`src/rtl/recip_share_arbiter.sv`:
```
// recip_share_arbiter: round-robin sequencer sharing one multi-cycle reciprocal unit
// among NUM_REQ softmax row engines. One operation is in flight at a time.
// Optional build macro RECIP_ZERO_GUARD_EN: X <= 0 is answered locally with a
// saturated error result and never reaches the unit.

module recip_share_arbiter #(
  parameter int unsigned NUM_REQ = 4,
  parameter int unsigned DATA_W  = 24,
  parameter int unsigned TIMEOUT = 64
) (
  input  logic                      clk,
  input  logic                      rst_n,
  input  logic [NUM_REQ-1:0]        req_valid,
  input  logic [NUM_REQ*DATA_W-1:0] req_data,
  output logic [NUM_REQ-1:0]        req_ready,
  output logic [NUM_REQ-1:0]        rsp_valid,
  output logic [DATA_W-1:0]         rsp_data,
  output logic                      rsp_err,
  output logic [DATA_W-1:0]         ru_x_in,
  output logic                      ru_valid_in,
  input  logic [DATA_W-1:0]         ru_recip_out,
  input  logic                      ru_valid_out,
  output logic                      busy
);

  localparam int unsigned PTR_W = $clog2(NUM_REQ);
  localparam int unsigned CNT_W = $clog2(TIMEOUT);
  localparam logic [DATA_W-1:0] SAT_VAL = {1'b0, {(DATA_W-1){1'b1}}};

  typedef enum logic [1:0] {
    ST_IDLE  = 2'd0,
    ST_ISSUE = 2'd1,
    ST_WAIT  = 2'd2,
    ST_RESP  = 2'd3
  } state_e;

  state_e               state_q, state_d;
  logic [PTR_W-1:0]     rr_ptr_q, rr_ptr_d;
  logic [PTR_W-1:0]     owner_q, owner_d;
  logic [CNT_W-1:0]     cnt_q, cnt_d;
  logic [NUM_REQ-1:0]   rsp_valid_q, rsp_valid_d;
  logic [DATA_W-1:0]    rsp_data_q, rsp_data_d;
  logic                 rsp_err_q, rsp_err_d;
  logic [DATA_W-1:0]    ru_x_in_q, ru_x_in_d;
  logic                 ru_valid_in_q, ru_valid_in_d;
  logic                 busy_q, busy_d;

  logic                 grant_vld_c;
  logic [PTR_W-1:0]     grant_idx_c;
  logic [PTR_W-1:0]     scan_idx_c;
  logic [NUM_REQ-1:0]   grant_oh_c;
  logic [DATA_W-1:0]    grant_data_c;
  logic [PTR_W-1:0]     next_ptr_c;
  logic [NUM_REQ-1:0]   owner_oh_c;
  logic [CNT_W-1:0]     cnt_inc_c;

  // Rotating-priority grant: first valid requester at or above rr_ptr, modulo NUM_REQ
  always_comb begin
    grant_vld_c = 1'b0;
    grant_idx_c = '0;
    scan_idx_c  = '0;
    for (int k = int'(NUM_REQ) - 1; k >= 0; k--) begin
      scan_idx_c = PTR_W'((int'(rr_ptr_q) + k) % int'(NUM_REQ));
      if (req_valid[scan_idx_c]) begin
        grant_vld_c = 1'b1;
        grant_idx_c = scan_idx_c;
      end
    end
  end

  // Granted requester's data, one-hot grant and pointer advance past the winner
  always_comb begin
    grant_data_c = '0;
    for (int i = 0; i < int'(NUM_REQ); i++) begin
      if (grant_idx_c == PTR_W'(i)) begin
        grant_data_c = req_data[i*DATA_W +: DATA_W];
      end
    end
    grant_oh_c = NUM_REQ'(1) << grant_idx_c;
    owner_oh_c = NUM_REQ'(1) << owner_q;
    next_ptr_c = (grant_idx_c == PTR_W'(NUM_REQ - 1)) ? '0 : grant_idx_c + PTR_W'(1);
    cnt_inc_c  = cnt_q + CNT_W'(1);
  end

  // Accept is offered only while idle and out of reset
  always_comb begin
    req_ready = '0;
    if (rst_n && (state_q == ST_IDLE) && grant_vld_c) begin
      req_ready = grant_oh_c;
    end
  end

`ifdef RECIP_ZERO_GUARD_EN
  logic x_nonpos_c;

  // Non-positive sums have no meaningful reciprocal; flag them before issue
  always_comb begin
    x_nonpos_c = grant_data_c[DATA_W-1] | (grant_data_c == '0);
  end
`endif

  // Next-state and next-output computation for the sequencer
  always_comb begin
    state_d       = state_q;
    rr_ptr_d      = rr_ptr_q;
    owner_d       = owner_q;
    cnt_d         = cnt_q;
    rsp_valid_d   = '0;
    rsp_data_d    = rsp_data_q;
    rsp_err_d     = rsp_err_q;
    ru_x_in_d     = ru_x_in_q;
    ru_valid_in_d = 1'b0;

    case (state_q)
      ST_IDLE: begin
        if (grant_vld_c) begin
          owner_d  = grant_idx_c;
          rr_ptr_d = next_ptr_c;
`ifdef RECIP_ZERO_GUARD_EN
          if (x_nonpos_c) begin
            state_d     = ST_RESP;
            rsp_valid_d = grant_oh_c;
            rsp_data_d  = SAT_VAL;
            rsp_err_d   = 1'b1;
          end else begin
            state_d       = ST_ISSUE;
            ru_valid_in_d = 1'b1;
            ru_x_in_d     = grant_data_c;
          end
`else
          state_d       = ST_ISSUE;
          ru_valid_in_d = 1'b1;
          ru_x_in_d     = grant_data_c;
`endif
        end
      end
      ST_ISSUE: begin
        cnt_d   = '0;
        state_d = ST_WAIT;
      end
      ST_WAIT: begin
        // A real result in the timeout cycle takes priority over the abort
        if (ru_valid_out) begin
          state_d     = ST_RESP;
          rsp_valid_d = owner_oh_c;
          rsp_data_d  = ru_recip_out;
          rsp_err_d   = 1'b0;
        end else if (cnt_inc_c == CNT_W'(TIMEOUT - 1)) begin
          state_d     = ST_RESP;
          rsp_valid_d = owner_oh_c;
          rsp_data_d  = SAT_VAL;
          rsp_err_d   = 1'b1;
        end else begin
          cnt_d = cnt_inc_c;
        end
      end
      ST_RESP: begin
        state_d = ST_IDLE;
      end
      default: begin
        state_d = ST_IDLE;
      end
    endcase

    busy_d = (state_d != ST_IDLE);
  end

  // State and registered outputs; reset drops any in-flight operation
  always_ff @(posedge clk or negedge rst_n) begin
    if (!rst_n) begin
      state_q       <= ST_IDLE;
      rr_ptr_q      <= '0;
      owner_q       <= '0;
      cnt_q         <= '0;
      rsp_valid_q   <= '0;
      rsp_data_q    <= '0;
      rsp_err_q     <= 1'b0;
      ru_x_in_q     <= '0;
      ru_valid_in_q <= 1'b0;
      busy_q        <= 1'b0;
    end else begin
      state_q       <= state_d;
      rr_ptr_q      <= rr_ptr_d;
      owner_q       <= owner_d;
      cnt_q         <= cnt_d;
      rsp_valid_q   <= rsp_valid_d;
      rsp_data_q    <= rsp_data_d;
      rsp_err_q     <= rsp_err_d;
      ru_x_in_q     <= ru_x_in_d;
      ru_valid_in_q <= ru_valid_in_d;
      busy_q        <= busy_d;
    end
  end

  assign rsp_valid   = rsp_valid_q;
  assign rsp_data    = rsp_data_q;
  assign rsp_err     = rsp_err_q;
  assign ru_x_in     = ru_x_in_q;
  assign ru_valid_in = ru_valid_in_q;
  assign busy        = busy_q;

endmodule

```
`config.mk`:
```
export PLATFORM = ihp-sg13g2
export DESIGN_NAME = recip_share_arbiter
export DESIGN_NICKNAME = d
export VERILOG_FILES = /design/src/rtl/recip_share_arbiter.sv
export SDC_FILE = /design/constraint.sdc
export NUM_CORES = 1
export LEC_CHECK = 0
export BUFFER_PORTS_ARGS = -buffer_cell sg13g2_buf_2
export CAP_MARGIN = 10
export CORE_ASPECT_RATIO = 0.75
export CORE_MARGIN = 25
export CORE_UTILIZATION = 45
export DETAILED_ROUTE_END_ITERATION = 6
export PLACE_DENSITY = 0.8
export SETUP_SLACK_MARGIN = 0.15
export SYNTH_ARGS = -nofsm -noshare
export SYNTH_HDL_FRONTEND = slang
export SYNTH_SLANG_ARGS = --single-unit
export TNS_END_PERCENT = 10
```
`constraint.sdc`:
```
create_clock -name clk -period 1.1 [get_ports clk]
set_input_delay 0.055 -clock clk [delete_from_list [all_inputs] [get_ports clk]]
set_output_delay 0.055 -clock clk [all_outputs]
set_load 0.005 [all_outputs]
```
`ihp-sg13g2_excerpts/config.mk`:
```
# Excerpt of ihp-sg13g2/config.mk
# The design's config.mk overrides what is set with ?=.
export DONT_USE_CELLS += \
sg13g2_lgcp_1 \
sg13g2_sighold \
sg13g2_slgcp_1 \
sg13g2_dfrbp_2
export IO_PLACER_V ?= Metal2
export IO_PLACER_H ?= Metal3
export CORE_MARGIN ?= 17.5
export PLACE_DENSITY ?= 0.65
export MIN_ROUTING_LAYER    ?= Metal2
export MAX_ROUTING_LAYER    ?= Metal5
```
`ihp-sg13g2_excerpts/tech.lef`:
```
# Excerpt of ihp-sg13g2/lef/sg13g2_tech.lef
LAYER Metal1
  TYPE ROUTING ;
  DIRECTION HORIZONTAL ;
  PITCH 0.42 ;
  WIDTH 0.16 ;
END Metal1
LAYER Metal2
  TYPE ROUTING ;
  DIRECTION VERTICAL ;
  PITCH 0.48 ;
  WIDTH 0.20 ;
END Metal2
LAYER Metal3
  TYPE ROUTING ;
  DIRECTION HORIZONTAL ;
  PITCH 0.42 ;
  WIDTH 0.20 ;
END Metal3
LAYER Metal4
  TYPE ROUTING ;
  DIRECTION VERTICAL ;
  PITCH 0.48 ;
  WIDTH 0.20 ;
END Metal4
LAYER Metal5
  TYPE ROUTING ;
  DIRECTION HORIZONTAL ;
  PITCH 0.42 ;
  WIDTH 0.20 ;
END Metal5
# Excerpt of ihp-sg13g2/lef/sg13g2_stdcell.lef
SITE CoreSite
  CLASS CORE ;
  SIZE 0.48 BY 3.78 ;
END CoreSite
```
`ihp-sg13g2_excerpts/setRC.tcl`:
```
# Excerpt of ihp-sg13g2/setRC.tcl
# Resistance in kohm and capacitance in pF, per um of wire. Final timing uses extracted values instead.
set_layer_rc -layer Metal2 -resistance 2.53519E-03 -capacitance 1.69121E-04
set_layer_rc -layer Metal3 -resistance 1.54329E-03 -capacitance 1.82832E-04
set_layer_rc -layer Metal4 -resistance 6.31424E-04 -capacitance 1.66454E-04
set_layer_rc -layer Metal5 -resistance 6.84051E-04 -capacitance 8.57431E-05
set_wire_rc -signal -resistance 2.07259E-03 -capacitance 1.73072E-04
set_wire_rc -clock -resistance 2.48603E-03 -capacitance 1.44812E-04
```
`ihp-sg13g2_excerpts/cells.lib`:
```
/* Parts of the Liberty data used for synthesis and timing (excerpt, values as in the source).
   Cells: for some kinds of gate, the type with the most instances after synthesis of run 1. It also
   covers part of the worst setup path after synthesis of run 1. Some of that path's arcs have their
   delay table, with only the index points near the path's slews and loads. Of an arc's conditions,
   only those that set its delay on the path are kept. The other tables are samples, cut to their
   first index points. Other cells, attributes and tables are omitted. */
/* ihp-sg13g2/lib/sg13g2_stdcell_typ_1p20V_25C.lib */
library (sg13g2_stdcell_typ_1p20V_25C) {
  delay_model : table_lookup;
  capacitive_load_unit (1,pf);
  leakage_power_unit : "1pW";
  time_unit : "1ns";
  voltage_unit : "1V";
  input_threshold_pct_fall : 50;
  input_threshold_pct_rise : 50;
  nom_temperature : 25;
  nom_voltage : 1.2;
  output_threshold_pct_fall : 50;
  output_threshold_pct_rise : 50;
  slew_lower_threshold_pct_fall : 20;
  slew_lower_threshold_pct_rise : 20;
  slew_upper_threshold_pct_fall : 80;
  slew_upper_threshold_pct_rise : 80;
  operating_conditions (sg13g2_stdcell_typ_1p20V_25C) {
    process : 1;
    temperature : 25;
    voltage : 1.2;
  }
  power_lut_template (POWER_7x7ds1) {
    variable_1 : input_transition_time;
    variable_2 : total_output_net_capacitance;
  }
  lu_table_template (TIMING_DELAY_7x7ds1) {
    variable_1 : input_net_transition;
    variable_2 : total_output_net_capacitance;
  }
  power_lut_template (passive_POWER_7x1ds1) {
    variable_1 : input_transition_time;
  }
  cell (sg13g2_a21oi_1) {
    area : 9.072;
    cell_leakage_power : 114.477;
    pin (Y) {
      direction : "output";
      function : "!((A1*A2)+B1)";
      internal_power () {
        related_pin : "B1";
        rise_power (POWER_7x7ds1) {
          index_1 ("0.0186, 0.0966");
          index_2 ("0.001, 0.0234");
          values ( \
            "0.00220478, 0.00264468", \
            "0.00214634, 0.00240001" \
          );
        }
      }
    }
    pin (A1) {
      direction : "input";
      capacitance : 0.00301392;
    }
    pin (A2) {
      direction : "input";
      capacitance : 0.00304949;
    }
    pin (B1) {
      direction : "input";
      capacitance : 0.00287829;
    }
  }
  cell (sg13g2_a21oi_2) {
    area : 14.5152;
    pin (Y) {
      direction : "output";
      function : "!((A1*A2)+B1)";
      timing () {
        related_pin : "A2";
        timing_sense : negative_unate;
        timing_type : combinational;
        cell_fall (TIMING_DELAY_7x7ds1) {
          index_1 ("0.0186, 0.0966");
          index_2 ("0.001, 0.0468");
          values ( \
            "0.0407251, 0.137925", \
            "0.0687005, 0.175312" \
          );
        }
      }
    }
    pin (A1) {
      direction : "input";
      capacitance : 0.00581304;
    }
    pin (A2) {
      direction : "input";
      capacitance : 0.00608028;
    }
    pin (B1) {
      direction : "input";
      capacitance : 0.00564011;
    }
  }
  cell (sg13g2_a221oi_1) {
    area : 14.5152;
    pin (Y) {
      direction : "output";
      function : "!((A1*A2)+(B1*B2)+C1)";
      timing () {
        related_pin : "B2";
        timing_sense : negative_unate;
        timing_type : combinational;
        when : "(A1 * !A2 * B1 * !C1)";
        cell_rise (TIMING_DELAY_7x7ds1) {
          index_1 ("0.0186, 0.0966");
          index_2 ("0.001, 0.0234");
          values ( \
            "0.107336, 0.3069", \
            "0.136267, 0.33759" \
          );
        }
      }
    }
    pin (A1) {
      direction : "input";
      capacitance : 0.00296655;
    }
    pin (A2) {
      direction : "input";
      capacitance : 0.00300247;
    }
    pin (B1) {
      direction : "input";
      capacitance : 0.00292453;
    }
    pin (B2) {
      direction : "input";
      capacitance : 0.00302059;
    }
    pin (C1) {
      direction : "input";
      capacitance : 0.0028559;
    }
  }
  cell (sg13g2_and2_1) {
    area : 9.072;
    pin (X) {
      direction : "output";
      function : "(A*B)";
      timing () {
        related_pin : "B";
        timing_sense : positive_unate;
        timing_type : combinational;
        cell_fall (TIMING_DELAY_7x7ds1) {
          index_1 ("0.0186, 0.0966");
          index_2 ("0.001, 0.0234");
          values ( \
            "0.0614448, 0.117965", \
            "0.0973659, 0.155017" \
          );
        }
      }
    }
    pin (A) {
      direction : "input";
      capacitance : 0.00254256;
    }
    pin (B) {
      direction : "input";
      capacitance : 0.00253612;
    }
  }
  cell (sg13g2_buf_4) {
    area : 14.5152;
    pin (X) {
      direction : "output";
      function : "A";
      timing () {
        related_pin : "A";
        timing_sense : positive_unate;
        timing_type : combinational;
        cell_rise (TIMING_DELAY_7x7ds1) {
          index_1 ("0.0966, 0.174, 0.3294");
          index_2 ("0.001, 0.0936");
          values ( \
            "0.112562, 0.189354", \
            "0.142069, 0.221334", \
            "0.186016, 0.270647" \
          );
        }
      }
    }
    pin (A) {
      direction : "input";
      capacitance : 0.00370215;
    }
  }
  cell (sg13g2_dfrbpq_1) {
    area : 48.9888;
    cell_leakage_power : 510.516;
    pin (Q) {
      direction : "output";
      function : "IQ";
      timing () {
        related_pin : "CLK";
        timing_sense : non_unate;
        timing_type : rising_edge;
        cell_fall (TIMING_DELAY_7x7ds1) {
          index_1 ("0.0186, 0.0966");
          index_2 ("0.001, 0.0234, 0.039");
          values ( \
            "0.154285, 0.209118, 0.243731", \
            "0.191894, 0.246853, 0.281603" \
          );
        }
      }
    }
    pin (CLK) {
      direction : "input";
      capacitance : 0.00276968;
      internal_power () {
        rise_power (passive_POWER_7x1ds1) {
          index_1 ("0.0186, 0.0966, 0.174");
          values ( \
            "0.0110468, 0.0106605, 0.0106869" \
          );
        }
      }
    }
    pin (D) {
      direction : "input";
      capacitance : 0.00141962;
    }
    pin (RESET_B) {
      direction : "input";
      capacitance : 0.00508666;
    }
    ff (IQ,IQN) {
      clear : "RESET_B'";
      clocked_on : "CLK";
      next_state : "D";
    }
  }
  cell (sg13g2_inv_1) {
    area : 5.4432;
    cell_leakage_power : 63.0032;
    pin (Y) {
      direction : "output";
      function : "!(A)";
    }
    pin (A) {
      direction : "input";
      capacitance : 0.00286745;
    }
  }
  cell (sg13g2_o21ai_1) {
    area : 9.072;
    cell_leakage_power : 126.64;
    pin (Y) {
      direction : "output";
      function : "!((A1+A2)*B1)";
      timing () {
        related_pin : "A2";
        timing_sense : negative_unate;
        timing_type : combinational;
        cell_rise (TIMING_DELAY_7x7ds1) {
          index_1 ("0.0186, 0.0966");
          index_2 ("0.001, 0.0234");
          values ( \
            "0.0584838, 0.216364", \
            "0.0878974, 0.251992" \
          );
        }
      }
    }
    pin (A1) {
      direction : "input";
      capacitance : 0.00337155;
    }
    pin (A2) {
      direction : "input";
      capacitance : 0.0033406;
    }
    pin (B1) {
      direction : "input";
      capacitance : 0.00320963;
    }
  }
}
```
# [Word-level counts from Yosys, hierarchy flattened]
# Cells that the tools add are included.
[word_totals] reg_bits=67 inputBits=127
[op_classes] add_sub_neg=5 magnitude_cmp=4 eq_ne=9 shifts=2 muxes=38 n_reduce_logical=10
[op_table] op="$mux 24" n=6
[op_table] op="$mux 2" n=8
[op_table] op="$mux 4" n=4
[op_table] op="$lt 2x3->1 const B" n=4
[op_table] op="$mux 1" n=12
[op_table] op="$mux 6" n=2
[op_table] op="$pmux 6 s2" n=1
[op_table] op="$bmux 1 s2" n=4
[op_table] op="$eq 2x2->1 const B" n=4
[op_table] op="$pmux 2 s4" n=1
[op_table] op="$shl 1x2->4 const A" n=2
[op_table] op="$add 6x1->6 const B" n=1
[op_table] op="$eq 6x6->1 const B" n=1
[op_table] op="$reduce_bool 2->1" n=3
[op_table] op="$add 2x1->2 const B" n=2
[op_table] op="$add 2x2->2 const B" n=2
[op_table] op="$eq 2x1->1 const B" n=2
[op_table] op="$logic_not 2->1" n=2
[op_table] op="$ne 2x2->1 const B" n=2
[op_table] op="$reduce_and 2->1" n=2
[op_table] op="$reduce_and 3->1" n=1
[op_table] op="$logic_and 1x1->1" n=2

# [Logic depth before layout (Yosys ltp)]
# Gate-level depths: netlist of run 1.
[depth] ltp_word=12 mapped_depth=9 ltp_nobuf=6

# [Least setup slack after synthesis of run 1]
# OpenSTA, ideal clock, no wires.
[synth_timing] kind="register to register" startpoint="register rr_ptr_q[0]" endpoint="register ru_x_in_q[11] (netlist: ru_x_in[11])" setup_ns=0.127 arrival_time_ns=0.967 required_ns=0.973 path_slack_ns=0.006 stages_incl_launch_ff=10 n_path_buf=4 synth_period_minus_slack_ns=1.094 cell_sequence="dfrbpq_1 buf_16 and2_1 a221oi_1 buf_4 buf_16 buf_16 a21oi_2 o21ai_1 a22oi_1"
[synth_via] elab_chain_cells=12
[synth_lines] element="from (decl)" line="38" text="logic [PTR_W-1:0] rr_ptr_q, rr_ptr_d;"
[synth_lines] element="from (signal assigned)" line="183" text="rr_ptr_q <= rr_ptr_d;"
[synth_lines] element="$add 2x2->2" line="63" text="scan_idx_c = PTR_W'((int'(rr_ptr_q) + k) % int'(NUM_REQ));"
[synth_lines] element="$bmux 1 s2" line="64" text="if (req_valid[scan_idx_c]) begin"
[synth_lines] element="$mux 1 (implied by the code)" line="64"
[synth_lines] element="$mux 2 (4 in series)" line="64"
[synth_lines] element="$logic_not 2->1" line="75" text="if (grant_idx_c == PTR_W'(i)) begin"
[synth_lines] element="$mux 24 (4 in series)" line="75"
[synth_lines] element="to (signal assigned)" line="189" text="ru_x_in_q <= ru_x_in_d;"
[synth_lines] element="to (decl)" line="44" text="logic [DATA_W-1:0] ru_x_in_q, ru_x_in_d;"
# Several ways; a longest one is shown, not always the timed one. The select of a mux whose other input is x is not followed.
# A chain may end at the register's enable or synchronous reset.

# [Worst setup path after layout of run 1]
[layout_timing] startpoint="register rr_ptr_q[0]" endpoint="register ru_x_in_q[22] (netlist: ru_x_in[22])"
# Same word-level chain as after synthesis.

# [Cells and area after synthesis of run 1, for the excerpt's cell types]
[synth_cell_usage] lib_cell="dfrbpq_1" n=67 total_area_um2=3282.2
[synth_cell_usage] lib_cell="inv_1" n=59 total_area_um2=321.1
[synth_cell_usage] lib_cell="a21oi_1" n=50 total_area_um2=453.6
[synth_cell_usage] lib_cell="o21ai_1" n=44 total_area_um2=399.2
[synth_cell_usage] lib_cell="a221oi_1" n=25 total_area_um2=362.9
[synth_cell_usage] lib_cell="a21oi_2" n=10 total_area_um2=145.2
[synth_cell_usage] lib_cell="and2_1" n=7 total_area_um2=63.5
[synth_cell_usage] lib_cell="buf_4" n=5 total_area_um2=72.6
[synth_cell_usage] lib_cell="other types (21)" n=185 total_area_um2=2005.7
[synth_cell_usage] lib_cell="total" n=452 total_area_um2=7106.0

# [Worst setup path after synthesis of run 1, arc by arc]
# OpenSTA, ideal clock, no wires.
[synth_path_start] kind="register to register" launch_clock_arrival_ns=0.0000
[synth_arcs] lib_cell="dfrbpq_1" pins="CLK -> Q" edge_in_out="rise -> fall" in_slew_ns=0.0000 fanout=1 load_pF=0.0168 cell_delay_ns=0.1839 t_out_ns=0.1839
[synth_arcs] lib_cell="buf_16" pins="A -> X" edge_in_out="fall -> fall" in_slew_ns=0.0597 fanout=10 load_pF=0.0286 cell_delay_ns=0.0876 t_out_ns=0.2715
[synth_arcs] lib_cell="and2_1" pins="B -> X" edge_in_out="fall -> fall" in_slew_ns=0.0227 fanout=1 load_pF=0.0030 cell_delay_ns=0.0683 t_out_ns=0.3398
[synth_arcs] lib_cell="a221oi_1" pins="B2 -> Y" edge_in_out="fall -> rise" in_slew_ns=0.0211 fanout=1 load_pF=0.0039 cell_delay_ns=0.1338 t_out_ns=0.4735
[synth_arcs] lib_cell="buf_4" pins="A -> X" edge_in_out="rise -> rise" in_slew_ns=0.1178 fanout=4 load_pF=0.0435 cell_delay_ns=0.1562 t_out_ns=0.6297
[synth_arcs] lib_cell="buf_16" pins="A -> X" edge_in_out="rise -> rise" in_slew_ns=0.0624 fanout=10 load_pF=0.0405 cell_delay_ns=0.0850 t_out_ns=0.7147
[synth_arcs] lib_cell="buf_16" pins="A -> X" edge_in_out="rise -> rise" in_slew_ns=0.0260 fanout=10 load_pF=0.0586 cell_delay_ns=0.0710 t_out_ns=0.7857
[synth_arcs] lib_cell="a21oi_2" pins="A2 -> Y" edge_in_out="rise -> fall" in_slew_ns=0.0288 fanout=1 load_pF=0.0032 cell_delay_ns=0.0490 t_out_ns=0.8347
[synth_arcs] lib_cell="o21ai_1" pins="A2 -> Y" edge_in_out="fall -> rise" in_slew_ns=0.0336 fanout=1 load_pF=0.0031 cell_delay_ns=0.0789 t_out_ns=0.9136
[synth_arcs] lib_cell="a22oi_1" pins="B2 -> Y" edge_in_out="rise -> fall" in_slew_ns=0.0694 fanout=1 load_pF=0.0014 cell_delay_ns=0.0530 t_out_ns=0.9666
[synth_path_end] arrival_time_ns=0.9666 required_ns=0.9728 path_slack_ns=0.0062

==> results of run 1 <==
area by class of cell:
| type | instances | area [um2] | area share |
|---|---|---|---|
| inverters | 60 | 332.0 | 0.02898 |
| clock inverters | 13 | 70.76 | 0.006176 |
| flip-flops and latches | 67 | 3290 | 0.2871 |
| multi-input cells | 288 | 3148 | 0.2747 |
| repair buffers | 341 | 3868 | 0.3376 |
| clock buffers | 17 | 749.3 | 0.06540 |
power by group:
group	internal, mW	switching (mW)
Sequential	4.55	0.390
Combinational	2.48	2.29
Clock	2.21	0.915
Total	9.24	3.60
per-stage QoR:
| stage | instances | hold WS [ns] | setup slack, ns |
|---|---|---|---|
| 3_5_place_dp | 687 | 0.2530 | -0.09476 |
| 6_report | 786 | 0.006910 | -0.1222 |
| 5_1_grt | 786 | 0.004889 | -0.2087 |
| 4_1_cts | 774 | 0.00005768 | -0.09696 |
| 3_3_place_gp | 687 | 0.2329 | -0.01793 |
| 2_1_floorplan | 452 | 0.1520 | 0.03507 |
Yosys cell counts, types with 2 or more instances:
| master | instances |
|---|---|
| a22oi_1 | 27 |
| nor3_1 | 6 |
| nor2b_1 | 37 |
| buf_4 | 5 |
| dfrbpq_1 | 67 |
| a221oi_1 | 25 |
| and2_1 | 7 |
| buf_16 | 3 |
| buf_2 | 8 |
| nor2_1 | 30 |
| nand3_1 | 5 |
| nand2_1 | 8 |
| buf_8 | 9 |
| nor2b_2 | 2 |
| inv_1 | 59 |
| a21oi_1 | 50 |
| and3_1 | 26 |
| nand2b_1 | 3 |
| buf_1 | 12 |
| a21o_1 | 2 |
| a21oi_2 | 10 |
| o21ai_1 | 44 |
repair_timing:
action                                 CTS  global route
setup endpoints to repair               64            67
gates resized for setup                 88            22
setup buffers                           15            12
pin swaps                               50            28
hold buffers                            42             0
endpoints found under the hold margin   34             0
metal layers:
| layer | GRT usage | vias to the layer above |
|---|---|---|
| Metal1 | - | 2278 |
| Metal4 | 0.001542 | 2 |
| Metal3 | 0.1352 | 166 |
| Metal5 | 0 | - |
| Metal2 | 0.2566 | 2207 |
flip-flops by register name (all words and copies together), names as in the netlist:
| name | cells |
|---|---|
| rsp_data | 24 |
| ru_x_in | 24 |
| cnt_q | 6 |
| rsp_valid | 4 |
| owner_q | 2 |
| rr_ptr_q | 2 |
| state_q | 2 |
| busy | 1 |
| rsp_err | 1 |
| ru_valid_in | 1 |
kinds of logic after synthesis:
logic type	share of synthesized area
buffers and inverters	0.1279
AOI/OAI and AO/OA	0.2363
xor gates and xnor gates	0.002043
and+or+nand+nor	0.1718
DFF	0.4619
worst max-delay path by stage:
stage                start  slack, ns  cells after the start      endpoint
6_report       rr_ptr_q[0]      -0.12                     10   ru_x_in[22]
2_1_floorplan  rr_ptr_q[0]       0.04                      9   ru_x_in[11]
3_3_place_gp   rr_ptr_q[1]      -0.02                      7   ru_x_in[18]
4_1_cts        rr_ptr_q[0]       -0.1                      7  req_ready[2]
5_1_grt        rr_ptr_q[0]      -0.21                      9   ru_x_in[20]
3_5_place_dp   rr_ptr_q[0]      -0.09                      7    ru_x_in[1]
==> results.toml, run 1 <==
[status]
status = "finished, violations left"
violations = "max-fanout violations, negative setup slack"

[drt]
top_layer_used = "Metal5"
viasPerCell = 5.920
wl_metal2_um = 12990
dr.pass1.iters = 4
drt_iter0_markers = 387
wl_um = 23410
wl_metal4_um = 1062
antenna_left = 0
drc_errors = 0
routedWlPerCell_um = 29.79
vias = 4653
metal3_length_um = 9351

[placement]
io_buffer_count = 185
post-dp-hpwl_um = 16850
placed_area_um2 = 9106
place.gp.congestion = 0.6002

[yosys]
synth_cell_type_count = 29
synth_seq_cells = 67
syn_nets = 579
netlist_instances = 452
netlist_area_um2 = 7107
synth.top_cell.area_share = 0.4619
synth.avg_cell_area_um2 = 15.72
synth_area_leader_cell = "dfrbpq_1"
synth_ff_type = "dfrbpq_1"
ys_seq_area_frac = 0.4619
synth_area_leaders = "dfrbpq_1 46%, a21oi_1 6.4%, o21ai_1 5.6%"
ys_warn_count = 1

[die]
nWellTaps = 0
io_pins = 186
core_um2 = 15290
dieArea_um2 = 30990
initial_core_util = 0.4648
core.rowCount = 28
die_w_um = 195.1
fp.dieH_um = 158.8

[cts]
numCtsBuffers = 17
clkLatencyLatePin_ns = 0.29
clk_pin_slew_ns = 0.03
cts_tree = "done"
htree_levels = 4
cts_root_buf = "buf_8"
cts_buffer_depth = 2
cts.sinks = 67

[setup_path]
crit_slowest_cell = "dfrbpq_2"
timing.rr.end = "ru_x_in[22]"
r2r_slack_ns = -0.12
reg2reg_from = "rr_ptr_q[0]"
required_ns = 1.26
crit_path_end_kind = "flip-flop"
start_kind = "flip-flop"
critPathArrivalTime_ns = 1.38
r2r.worst_path.cells = 10
crit_family = "compound AO/OA/AOI/OAI gates"
crit_type = "flip-flop to flip-flop"
critPathMaxStageDelay_ns = 0.21
path_cells = "buf_8, a21oi_2, o21ai_1, o21ai_1, buf_1, buf_2, buf_8, buf_1, a221oi_1, a22oi_1"
cp_num_buf_inv = 5
worst-path-max-fanout = 8

[timing]
clock.fmax_mhz = 818.2
fin_crit_sh = 1.111
finalSetupTns_ns = -1.993
drv_fanout = 1
fin_worst_skew_ns = 0.005582
slew_headroom = 0.8797
layout_min_cycle_time_ns = 1.222
finalHoldViolations = 0
rsz0062_at_grt = "true"
worst_slew_pin_slew_ns = 0.3015
finalSetupViolCount = 27
drv_slew = 0
worst_slack_ns = -0.1222

[finish]
fin_area_um2 = 11460
layout_common_cells = "207 x buf_2, 70 x inv_1, 63 x dfrbpq_1"
area_growth_pct = 61.22
num_antenna_cells = 0
drive_above_1_share = 0.4211
final_common_cell = "buf_2"
post-route-util = 0.7493
nNetsFinal = 902
num-fill-cells = 591

[power_and_ir_drop]
p_per_area_nw_per_um2 = 1121
ir_worst_vdd_mv = 15.15
total_power_mw = 12.84
power_leakage_nw = 371.5

[global_routing]
grt_pass1_vias = 4624
grt_pass1_wl_um = 33970
grt_usage = 0.09493
gr-total-overflow = 0
antenna_found_initial = 0
grt_max_degree = 17

[hold_path]
hold_path_class = "primary input to async pin"

[flow_run]
cap_viol_max_count = 0
Power figures use the tool's default switching activity.
==> inputs of run 2 (changes only) <==
--- a/config.mk
+++ b/config.mk
@@ -13,6 +13,7 @@
 export DETAILED_ROUTE_END_ITERATION = 6
 export PLACE_DENSITY = 0.8
 export SETUP_SLACK_MARGIN = 0.15
+export SKIP_CTS_REPAIR_TIMING = 1
 export SYNTH_ARGS = -nofsm -noshare
 export SYNTH_HDL_FRONTEND = slang
 export SYNTH_SLANG_ARGS = --single-unit
==> constraint.sdc (replaced) <==
create_clock -name clk -period 1.1 [get_ports clk]
set_input_delay 0.22 -clock clk [delete_from_list [all_inputs] [get_ports clk]]
set_output_delay 0.22 -clock clk [all_outputs]
set_load 0.005 [all_outputs]
==> results.toml, run 2 (synthesized netlist as in run 1, its figures left out) <==
[global_routing]
gr-total-overflow = 0
grt_max_degree = 17
grt_usage = 0.08548
antenna_found_initial = 0
grt_pass1_vias = 4328
grt_pass1_wl_um = 30390

[placement]
post-dp-hpwl_um = 16970
place.gp.congestion = 0.6057
io_buffer_count = 185
placed_area_um2 = 9286

[setup_path]
start_kind = "flip-flop"
critPathArrivalTime_ns = 1.10
critPathMaxStageDelay_ns = 0.20
crit_family = "compound AO/OA/AOI/OAI gates"
r2r_slack_ns = -0.21
required_ns = 0.88
reg2reg_from = "rr_ptr_q[0]"
cp_num_buf_inv = 2
cp.depth = 6
r2r.worst_path.cells = 10
crit_path_end_kind = "primary output"
path_cells = "buf_8, nor2b_2, o21ai_1, o21ai_1, nor2b_2, buf_2"
worst-path-max-fanout = 5
crit_slowest_cell = "dfrbpq_2"
timing.rr.end = "ru_x_in[13]"
crit_type = "flip-flop to primary output"

[cts]
cts_root_buf = "buf_8"
cts.sinks = 67
cts_tree = "done"
clkLatencyLatePin_ns = 0.29
cts_buffer_depth = 2
htree_levels = 4
numCtsBuffers = 17
clk_pin_slew_ns = 0.03

[power_and_ir_drop]
clkPwrFrac = 0.250
power_leakage_nw = 385.8
ir_worst_vdd_mv = 19.41
p_per_area_nw_per_um2 = 1158
p_comb_frac = 0.354
p_switching_mw = 3.340
intPower_mw = 9.063
seqPwrFrac = 0.396
switching_share = 0.2693
total_power_mw = 12.40

[finish]
layout_common_cells = "210 x buf_2, 71 x inv_1, 63 x buf_1"
num-fill-cells = 716
nNetsFinal = 866
area_growth_pct = 50.78
fin_area_um2 = 10720
num_antenna_cells = 0
final_common_cell = "buf_2"
drive_above_1_share = 0.4213

[timing]
clock.fmax_mhz = 756.6
fin_worst_skew_ns = 0.005817
slew_headroom = 0.9053
drv_fanout = 1
worst_slack_ns = -0.2217
layout_min_cycle_time_ns = 1.322
drv_slew = 0
worst_slew_pin_slew_ns = 0.2376
rsz0062_at_grt = "true"
fin_crit_sh = 1.202
finalHoldViolations = 0
finalSetupViolCount = 29
holdWs_ns = 0.1251

[die]
die_w_um = 195.1
nWellTaps = 0
core.rowCount = 28
fp.dieH_um = 158.8
io_pins = 186
core_um2 = 15290
dieArea_um2 = 30990
initial_core_util = 0.4648

[drt]
vias = 4281
dr.pass1.iters = 4
drc_errors = 0
antenna_left = 0
wl_um = 20860
routedWlPerCell_um = 27.81
drt_iter0_markers = 286
viasPerCell = 5.708

[flow_run]
cap_viol_max_count = 0

[hold_path]
min-delay-start = "ru_recip_out[23]"
hold_path_class = "primary input to flip-flop"
whs_path_depth = 3
holdPathEnd = "rsp_data[23]"

[status]
violations = "max-fanout violations, negative setup slack"
status = "finished, violations left"
==> run 2: changes by cell type in the layout (fill, tap and decap cells not counted), moves of 7 or more <==
| cell | change |
|---|---|
| buf_8 | -10 |
| a21oi_2 | -7 |
| buf_1 | +8 |
| a21oi_1 | +7 |
| dlygate4sd3_1 | -42 |
==> run 2: worst max path at each step <==
stage / slack [ns] / endpoint / startpoint
2_1_floorplan: 0.04 / ru_x_in[11] / rr_ptr_q[0]
3_3_place_gp: -0.12 / ru_x_in[10] / req_valid[1]
3_5_place_dp: -0.30 / ru_x_in[14] / req_valid[1]
4_1_cts: -0.32 / req_ready[3] / rr_ptr_q[0]
5_1_grt: -0.31 / ru_x_in[13] / rr_ptr_q[0]
6_report: -0.22 / req_ready[2] / rr_ptr_q[1]
==> run 2: routing by layer <==
layer   part of all wire  track usage  routed length [um]  vias to the layer above
Metal1                 -            -                   -                     2212
Metal2              0.56       0.2232               11670                     1944
Metal3              0.41       0.1289                8622                      125
Metal4             0.027            0                 572                        0
Metal5                 0            0                   0                        -
==> run 2: worst min-delay path: stages <==
cell and delay (ns):
buf_2 0.06, nand3_1 0.05, o21ai_1 0.05
==> run 2: power by group through the flow <==
| stage | Sequential, mW | Clock, mW | Combinational [mW] |
|---|---|---|---|
| global route | 4.98 | 3.25 | 4.81 |
| finish | 4.91 | 3.10 | 4.39 |
| CTS | 4.89 | 3.14 | 3.80 |
| floorplan | 4.85 | 0 | 2.21 |
| global placement | 4.87 | 0 | 3.65 |
| detailed placement | 4.90 | 0 | 3.79 |
==> run 2: final cells by class <==
| cell class | count | area, um2 | area share |
|---|---|---|---|
| timing repair buffer | 305 | 3197 | 0.2983 |
| multi-input combinational | 288 | 3077 | 0.2872 |
| clock inverter | 13 | 70.76 | 0.006603 |
| inverter | 60 | 330.2 | 0.03082 |
| clock buffer | 17 | 749.3 | 0.06993 |
| sequential | 67 | 3291 | 0.3071 |
==> run 2: metrics by stage <==
step           cells    util  TNS (ns)  setup slack, ns
2_1_floorplan    452       -         0          0.03507
3_3_place_gp     708  0.6068    -2.145          -0.1171
3_5_place_dp     709  0.6073    -4.069          -0.3048
4_1_cts          739  0.6609    -3.769          -0.3202
5_1_grt          750  0.7008    -6.486          -0.3139
6_report         750  0.7008    -4.113          -0.2217
